**src/rtl/tick_sched_ctrl.sv**
```systemverilog
`default_nettype none
// ============================================================================
// Module      : tick_sched_ctrl
// Description : Run-control sequencer for the AWG timebase. It holds a shadow
//               period/burst config, paces one-cycle tick pulses, counts
//               them, and ends finite bursts with a done pulse.
// Revision    : 1.0 - initial release
// ============================================================================
module tick_sched_ctrl #(
    parameter int          CNT_W          = 28,
    parameter int          BURST_W        = 16,
    parameter int unsigned DEFAULT_PERIOD = 119999999
) (
    input  logic               clk,
    input  logic               rst,
    input  logic               cfg_valid,
    output logic               cfg_ready,
    input  logic [CNT_W-1:0]   cfg_period,
    input  logic [BURST_W-1:0] cfg_burst,
    input  logic               start,
    input  logic               stop,
    output logic               tick,
    output logic [BURST_W-1:0] tick_cnt,
    output logic               busy,
    output logic               done
);

    localparam logic [CNT_W-1:0] c_default_period = CNT_W'(DEFAULT_PERIOD);

    typedef enum logic [0:0] {
        S_IDLE = 1'b0,
        S_RUN  = 1'b1
    } state_t;

    state_t               r_state;
    state_t               w_state_nxt;
    logic [CNT_W-1:0]     r_loop;
    logic [CNT_W-1:0]     w_loop_nxt;
    logic [CNT_W-1:0]     r_period;
    logic [CNT_W-1:0]     w_period_nxt;
    logic [BURST_W-1:0]   r_burst;
    logic [BURST_W-1:0]   w_burst_nxt;
    logic [BURST_W-1:0]   r_tick_cnt;
    logic [BURST_W-1:0]   w_tick_cnt_nxt;
    logic [BURST_W-1:0]   w_cnt_inc;
    logic                 r_tick;
    logic                 w_tick_nxt;
    logic                 r_done;
    logic                 w_done_nxt;

    assign w_cnt_inc = r_tick_cnt + BURST_W'(1);

    always_ff @(posedge clk) begin
        if (rst) begin
            r_state    <= S_IDLE;
            r_loop     <= '0;
            r_period   <= c_default_period;
            r_burst    <= '0;
            r_tick_cnt <= '0;
            r_tick     <= 1'b0;
            r_done     <= 1'b0;
        end else begin
            r_state    <= w_state_nxt;
            r_loop     <= w_loop_nxt;
            r_period   <= w_period_nxt;
            r_burst    <= w_burst_nxt;
            r_tick_cnt <= w_tick_cnt_nxt;
            r_tick     <= w_tick_nxt;
            r_done     <= w_done_nxt;
        end
    end

    always_comb begin
        w_state_nxt    = r_state;
        w_loop_nxt     = r_loop;
        w_period_nxt   = r_period;
        w_burst_nxt    = r_burst;
        w_tick_cnt_nxt = r_tick_cnt;
        w_tick_nxt     = 1'b0;
        w_done_nxt     = 1'b0;

        case (r_state)
            S_IDLE: begin
                // Config latched on the start edge applies to the run it launches.
                if (cfg_valid) begin
                    w_period_nxt = cfg_period;
                    w_burst_nxt  = cfg_burst;
                end
                if (start && !stop) begin
                    w_state_nxt    = S_RUN;
                    w_loop_nxt     = '0;
                    w_tick_cnt_nxt = '0;
                end
            end
            S_RUN: begin
                if (stop) begin
                    w_state_nxt = S_IDLE;
                    w_loop_nxt  = '0;
                end else if (r_loop == r_period) begin
                    w_loop_nxt     = '0;
                    w_tick_nxt     = 1'b1;
                    w_tick_cnt_nxt = w_cnt_inc;
                    // Last tick of a finite burst carries done with it.
                    if ((r_burst != '0) && (w_cnt_inc == r_burst)) begin
                        w_done_nxt  = 1'b1;
                        w_state_nxt = S_IDLE;
                    end
                end else begin
                    w_loop_nxt = r_loop + CNT_W'(1);
                end
            end
            default: begin
                w_state_nxt = S_IDLE;
            end
        endcase
    end

    assign cfg_ready = (r_state == S_IDLE);
    assign busy      = (r_state == S_RUN);
    assign tick      = r_tick;
    assign done      = r_done;
    assign tick_cnt  = r_tick_cnt;

endmodule
`default_nettype wire

```
**config.mk**
```make
export PLATFORM = asap7
export DESIGN_NAME = tick_sched_ctrl
export DESIGN_NICKNAME = d
export VERILOG_FILES = /design/src/rtl/tick_sched_ctrl.sv
export SDC_FILE = /design/constraint.sdc
export NUM_CORES = 1
export LEC_CHECK = 0
export ABC_AREA = 1
export BUFFER_PORTS_ARGS = -buffer_cell BUFx3_ASAP7_75t_R
export CORE_MARGIN = 1.5
export CORE_UTILIZATION = 35
export CORNER = WC
export CTS_CLUSTER_DIAMETER = 5
export DETAILED_ROUTE_END_ITERATION = 8
export PLACE_DENSITY = 0.66
export SLEW_MARGIN = 20
export SYNTH_ARGS = -nofsm -noshare
export SYNTH_HDL_FRONTEND = slang
export SYNTH_SLANG_ARGS = --single-unit
export TNS_END_PERCENT = 1
```
**constraint.sdc**
```tcl
# times in ps, capacitances in fF
create_clock -name clk -period 1250 [get_ports clk]
set_input_delay 62.5 -clock clk [delete_from_list [all_inputs] [get_ports clk]]
set_output_delay 62.5 -clock clk [all_outputs]
set_load 3 [all_outputs]
```
* After elaboration in Yosys (flattened, before gate mapping)
Index checks and enable logic that the tools add are counted.
** Storage, ports and cells
- Word-level logic and storage cells :: 39
- Bits of input ports :: 49
- Memories :: 0
- Bits in latches :: 0
- Bits in read-only memories :: 0
- RAM bits :: 0
- Output and inout port bits :: 20
- Register bits :: 91
** Operators by class
- Shift operators :: 0
- Magnitude comparators :: 0
- Equal/unequal tests :: 5
- Add/sub/neg operators :: 2
- Mux-type cells :: 15
- Div/mod/pow operators :: 0
- Reductions and logical operators :: 8
- Multiply operators :: 0
- Bitwise logic cells :: 2
** Operator list (number)
- 28-bit two-way mux :: 3
- 28-bit case mux with 2 select lines :: 1
- 16-bit two-way mux :: 3
- 16-bit case mux with 2 select lines :: 1
- 28-bit by 1-bit adder with 28-bit output, second input constant :: 1
- 28-bit equality test :: 1
- 16-bit by 1-bit adder with 16-bit output, second input constant :: 1
- 16-bit equality test :: 1
- 16-bit nonzero test :: 1
- 1-bit two-way mux :: 6
- 2-bit by 1-bit != test with 1-bit output, second input constant :: 2
- 4-bit OR reduction :: 1
- 3-bit AND reduction :: 1
- 3-bit OR reduction :: 1
- 1-bit logical AND :: 2
- 2-bit != test, second input constant :: 1
- 1-bit inverter :: 2
- 1-bit case mux with 2 select lines :: 1
- 2-bit AND reduction :: 1
- 1-bit logical NOT :: 1

* Depth between registers and ports, before layout
Gate-level depths: netlist (run 1).
- Word-level depth :: 7
- Mapped depth :: 12
- Gate-level depth less buffers :: 11

* Worst setup path before layout (run 1)
OpenSTA, ideal clock, no wires.
- Path kind :: register to register
- From :: register r_state (netlist: busy)
- To :: register r_loop[9]
- Setup time :: 29.9 ps
- Cell stages (with the launch flop) :: 13
- Path buffers :: 2
- Arrival :: 463.7 ps
- Slack :: 756.4 ps
- Cell sequence :: DFFHQNx1 > BUFx6f > INVx2 > AO21x2 > BUFx6f > INVx4 > NOR2x2 > NAND2x1 > OR3x1 > NOR2x1 > AND3x2 > XOR2x1 > NOR2x1
** On the way
- Word-level cells in the longest chain between the ends :: 2
** RTL lines
- start: declaration :: line 35 : state_t r_state;
- start signal: assignment :: line 63 : r_state <= w_state_nxt;
- 1-bit inverter (no line)
- 28-bit case mux with 2 select lines or 2-bit by 1-bit != test with 1-bit output (tied branches)
- end signal: assignment :: line 64 : r_loop <= w_loop_nxt;
- end: declaration :: line 37 : logic [CNT_W-1:0] r_loop;
Several ways; a longest one is shown, not always the timed one.
A chain may end at the register's enable or synchronous reset.

* Worst setup path after layout (run 1)
Same ends and word-level chain as after synthesis.

==> results by group, run 1 <==
Setup path
  • Buf/Inv on CP: 2
  • Worst path slowest cell: DFFHQNx2
  • Critical Path RT: around 1300 ps
  • WP data arrival: 696 ps
  • Cells along the critical path: INVx2 -> AO21x2 -> INVx4 -> NOR2x2 -> NAND2x1 -> OR3x1 -> NOR2x1 -> AND3x2 -> XOR2x1 -> NOR2x1
  • Critical Path End Type: flip-flop
  • Setup crit start kind: flip-flop
  • Crit path largest cell delay: between 150 and 200 ps
  • Crit path depth: 10
  • CP most frequent cell: NOR2x1
  • Setup crit end: r_loop[9]
  • Reg-to-reg endpoint: r_loop[9]
  • Crit. Startpoint: busy
  • Setup CP Type: flip-flop to flip-flop
  • R2R cell count: 10
  • R2r startpoint: busy
  • Cell family with most CP delay: simple AND/OR/NAND/NOR gates
  • FF-to-FF setup slack: 638 ps
  • Critical path peak fanout: 23

Power
  • Max VDD drop: 0.5105 mV
  • Leakage: about 1100 nW
  • Pwr per Cell Area: ~1500 nW/um^2

CTS
  • Post-CTS setup buffer count: 0
  • CTS Root Cell: BUFx4
  • H-tree depth: 3
  • Clock tree buffer depth: 2
  • Post_cts resized: 0
  • Clock slew at reported path FFs: 49 ps
  • CTS tree: built
  • Cts hold-fix bufs: 10
  • Num CTS Buffers: 9
  • Total clock sinks: 91
  • Clk Latency, worst-skew pair: a little over 100 ps

Detailed routing
  • First drt pass iteration count: 3
  • DR iter-0 viols: around 160
  • Drt drc: 0
  • Vias per cell: between 6 and 7
  • Post-route ant nets: 0
  • Vias: around 5300
  • Post-DR wirelength/cell: around 1.8 um
  • WL final: approximately 1.5 mm

Job
  • Max cap viols: 0

Floorplan
  • Number of I/O pins: 69
  • Die area: roughly 350 sq um
  • Horiz. Die Dim: ~19 um
  • Die height: approximately 19 um
  • Row Count: 57
  • Initial Utilization: a little over a third
  • Area of the core: roughly 240 sq um

Final layout
  • # nets final: approximately 780
  • ANT cells: 0
  • Number of fill cells: roughly 1200
  • Share of post-route cells with drive strength above 1: 33.15%
  • Layout area overhead: 11.40%

STA
  • Final Hold Vio Count: 0
  • WHS: roughly 6.3 ps
  • Final setup viols: 0
  • Slew headroom: a little under a third
  • RSZ-0062 raised after global routing: no
  • Slew Viols, Final: 0
  • Clk_skew: between 9 and 10 ps
  • Fin Setup TNS: 0 ps
  • Max Freq: roughly 1.6 GHz
  • Final period demand of the worst path: 611.6 ps
  • Slew @ Worst Pin: 221.8 ps
  • Final Cycle Share: 48.93%

Synthesis
  • Share of flip-flops with an asynchronous set or reset: 0%
  • Post-synthesis sequential area ratio: between 30% and 40%
  • Yosys cell types: 34
  • Top FF cell, synth: DFFHQNx1
  • Dominant cells by area after synthesis: DFFHQNx1, NAND2x1, AOI21x1, NOR2x1, XOR2x2
  • Syn Inst Count: between 600 and 700
  • Syn. warnings: 1
  • Post-synthesis area per instance: approximately 0.13 sq um
  • Largest area contributor in the netlist: DFFHQNx1
  • Cell area after synthesis: around 85 sq um
  • Synth top area share: between 30% and 40%
  • Most numerous cell in the Yosys netlist: NAND2x1
  • #FFs+latches synth: 91
  • Synth top cells by count: NAND2x1, DFFHQNx1, INVx1
  • Synthesized Nets: slightly above 700

Worst hold path
  • Hold Path Origin: stop
  • Hold crit path type: input pin to flip-flop

Global route
  • Number of global-route vias before repair: 5104
  • Pin count of the biggest net entering global routing: 49
  • Total GRT Usage: between 5 and 6%
  • Congestion Overflow GR: 0
  • First-pass GRT wire length: ~2.4 mm

Place
  • DP Wirelength: around 1.2 mm
  • Buffers added on ports: between 60 and 70
  • GPL Wtd Cong: ~0.56

Status
  • Status: finished, final reports clean
==> cell usage in the layout (no fill, tap or decap), types with 3 or more instances in the layout <==
master	count
AND2x2	19
AND3x1	35
AND4x1	8
AO21x1	7
AOI21x1	52
BUFx2	29
BUFx3	69
BUFx4	9
DFFHQNx1	90
INVx1	68
INVx2	3
INVx6	3
NAND2x1	104
NAND2x2	4
NAND3x1	9
NOR2x1	51
NOR2x2	18
NOR3x1	13
NOR3x2	7
OA211x2	26
OA21x2	5
OAI21x1	18
OR3x1	24
OR4x1	4
XNOR2x1	5
XNOR2x2	16
XOR2x2	23
==> worst min-delay path: stages <==
cell and delay (ps):
BUFx3 20, NOR2x1 24, OAI21x1 16, AOI21x1 13
==> power by group <==
group          total, mW  internal [mW]  switching [mW]
clock network     0.0430         0.0144          0.0285
registers         0.0752         0.0710         0.00395
logic             0.0255         0.0129          0.0118
==> how the worst min path moves through the flow <==
| stage | end | slack [ps] | cells past startpoint |
|---|---|---|---|
| floorplan | busy | 92 | 3 |
| global placement | r_loop[9] | 109 | 2 |
| detailed placement | r_loop[9] | 108 | 2 |
| CTS | r_burst[14] | 0.03 | 2 |
| global route | r_period[4] | 3 | 3 |
| finish | busy | 6 | 4 |
==> per-layer routing <==
layer	wire, um	GRT usage [%]	vias to the layer above
M1	-	-	2243
M2	612	11.67	2821
M3	766	11.29	163
M4	81	1.575	51
M5	51	1.506	0
M6	0	0	0
M7	0	0	-
==> flip-flops by register name, indices dropped and copies added (netlist names) <==
signal    count
tick          1
tick_cnt     16
r_burst      16
busy          1
r_loop       28
done          1
r_period     28
==> per-stage QoR <==
stage / setup slack [ps] / instances / power, mW / util, % / area (sq um)
after floorplan: 756.4 / 672 / 0.1004 / - / 85.21
after global placement: 648.9 / 805 / 0.1027 / 37.75 / 90.35
after detailed placement: 638.9 / 805 / 0.1028 / 37.75 / 90.35
after CTS: 635.7 / 831 / 0.1447 / 39.17 / 93.75
after global routing: 611.0 / 847 / 0.1488 / 39.66 / 94.92
final: 638.4 / 847 / 0.1438 / 39.66 / 94.92
==> kinds of logic (layout without fill, tap and decap cells) <==
group           count (synthesis)  in the layout  share of synthesized area, %
compound gates                110            110                         14.78
xor+xnor                       45             45                         8.573
buf+inv                       126            187                         9.155
flops                          91             91                         31.14
simple gates                  300            300                         36.34
==> final cells by class <==
cell class	count	area (sq um)	share of cell area [%]
inverter	72	3.237	3.410
clock buffer	9	0.9185	0.9677
tap	114	3.324	3.502
clock inverter	7	1.750	1.843
multi-input combinational	455	50.87	53.59
timing repair buffer	99	8.267	8.710
sequential	91	26.55	27.97
Power figures use the tool's default switching activity.
==> run 2: changes to the inputs <==
- PLACE_DENSITY: 0.66 -> 0.68
- clock period: 1250 -> 543 ps (I/O delays scaled with it)
==> results by group, run 2 (same netlist as run 1, synthesis figures left out) <==
CTS
  • Clock tree buffer depth: 2 (unchanged)
  • CTS tree: built (unchanged)
  • Clock slew at reported path FFs: 50 ps (was 49 ps)
  • CTS Root Cell: BUFx4 (unchanged)
  • Clk Latency, worst-skew pair: 100 ps (was 102 ps)
  • H-tree depth: 3 (unchanged)
  • Total clock sinks: 91 (unchanged)
  • Num CTS Buffers: 9 (unchanged)

Setup path
  • WP data arrival: 594 ps (was 696 ps)
  • Setup CP Type: flip-flop to flip-flop (unchanged)
  • Critical Path End Type: flip-flop (unchanged)
  • Setup crit start kind: flip-flop (unchanged)
  • FF-to-FF setup slack: 25 ps (was 638 ps)
  • Critical Path RT: 619 ps (was 1334 ps)
  • Critical path peak fanout: 4 (was 23)

STA
  • Final setup viols: 0 (unchanged)
  • Clk_skew: 9.193 ps (was 9.460 ps)
  • Slew @ Worst Pin: 182.8 ps (was 221.8 ps)
  • RSZ-0062 raised after global routing: no (unchanged)
  • Slew headroom: 42.89% (was 30.70%)
  • Final Cycle Share: 95.38% (was 48.93%)
  • Slew Viols, Final: 0 (unchanged)
  • Final Hold Vio Count: 0 (unchanged)
  • Max Freq: 1.931 GHz (was 1.635 GHz)
  • Fin Setup TNS: 0 ps (unchanged)
  • Final period demand of the worst path: 517.9 ps (was 611.6 ps)

Detailed routing
  • WL final: 1.578 mm (was 1.511 mm)
  • Post-DR wirelength/cell: 1.693 um (was 1.784 um)
  • Vias per cell: 6.097 (was 6.231)
  • First drt pass iteration count: 3 (unchanged)
  • Post-route ant nets: 0 (unchanged)
  • DR iter-0 viols: 83 (was 158)
  • Vias: 5682 (was 5278)
  • Drt drc: 0 (unchanged)

Final layout
  • Most frequent cells in the layout: BUFx2, NAND2x1, DFFHQNx1 (was NAND2x1, DFFHQNx1, BUFx3)
  • # nets final: 862 (was 777)
  • Final instance area: 100.9 sq um (was 94.92 sq um)
  • Share of post-route cells with drive strength above 1: 40.10% (was 33.15%)
  • Commonest non-fill, non-tap cell in the layout: BUFx2 (was NAND2x1)
  • Regs by FF count: r_loop x28, r_period x28 (unchanged)
  • ANT cells: 0 (unchanged)
  • Layout area overhead: 18.39% (was 11.40%)

Floorplan
  • Number of I/O pins: 69 (unchanged)
  • Die area: 346.0 sq um (unchanged)
  • Area of the core: 239.3 sq um (unchanged)
  • Horiz. Die Dim: 18.60 um (unchanged)
  • Die height: 18.60 um (unchanged)
  • Initial Utilization: 35.60% (unchanged)
  • Row Count: 57 (unchanged)

Place
  • Placed cell areas: 91.49 sq um (was 90.35 sq um)
  • GPL Wtd Cong: 0.5556 (was 0.5581)
  • DP Wirelength: 1.231 mm (was 1.180 mm)
  • Buffers added on ports: 68 (unchanged)

Global route
  • Pin count of the biggest net entering global routing: 51 (was 49)
  • Number of global-route vias before repair: 5493 (was 5104)
  • Total GRT Usage: 5.638% (was 5.373%)
  • Congestion Overflow GR: 0 (unchanged)
  • First-pass GRT wire length: 2.559 mm (was 2.420 mm)

Power
  • Leakage: 1205 nW (was 1109 nW)
  • Max VDD drop: 1.474 mV (was 0.5105 mV)
  • Pwr per Cell Area: 3306 nW/um^2 (was 1515 nW/um^2)

Status
  • Status: finished, final reports clean (unchanged)

Worst hold path
  • Hold crit path type: input pin to flip-flop (unchanged)

Job
  • Max cap viols: 0 (unchanged)
run 2: layout make-up:
class                      instances  area (sq um)
timing repair buffer             184         14.58
tap                              114         3.324
clock inverter                     7         1.400
sequential                        91         26.55
multi-input combinational        455         50.87
inverter                          72         3.237
fill                            1243         138.5
clock buffer                       9        0.9185
run 2: where the power goes:
part           switching (mW)  leakage (nW)  internal [mW]
Sequential            0.00792           252          0.163
Combinational          0.0305           924         0.0353
Clock                  0.0634          29.3         0.0317
run 2: critical path: stages, from the launching register on:
cell and delay [ps]:
DFFHQNx1 108, NOR2x1 43, NAND2x1 37, OR2x2 40
NOR2x1 23, AND2x2 46, NAND2x1 30, NOR2x1 31
NAND2x1 30, NOR2x1 35, XOR2x2 56, NOR2x2 14
run 2: stage by stage:
stage	hold slack [ps]	std cells	total power [mW]	setup WS, ps	utilization, %
after floorplan	56.69	672	0.2299	49.36	-
after global placement	81.11	819	0.2359	41.78	38.22
after detailed placement	81.32	819	0.2361	33.94	38.22
after CTS	9.877	925	0.3356	23.83	41.93
after global routing	7.739	932	0.3440	7.112	42.15
final	12.68	932	0.3335	25.06	42.15
run 2: final timing paths:
path | to | cells past startpoint | startpoint
worst max-delay path | r_loop[15] | 11 | r_loop[0]
worst min-delay path | r_period[8] | 4 | cfg_period[8]
worst max register to register | r_loop[15] | 11 | r_loop[0]
worst min register to register | r_loop[8] | 2 | r_loop[8]
run 2: routing by layer:
metal	routed length [um]	up-vias	track usage, %
M5	60	0	1.599
M6	0	0	0
M3	804	171	11.82
M1	-	2412	-
M7	0	-	0
M2	640	3047	12.36
M4	73	52	1.553
run 2: what timing repair did:
action,4_1_cts,5_1_grt
endpoints found under the setup margin,0,1
endpoints found under the hold margin,45,0
setup buffers,0,7
hold buffers,90,0
gates resized for setup,0,0
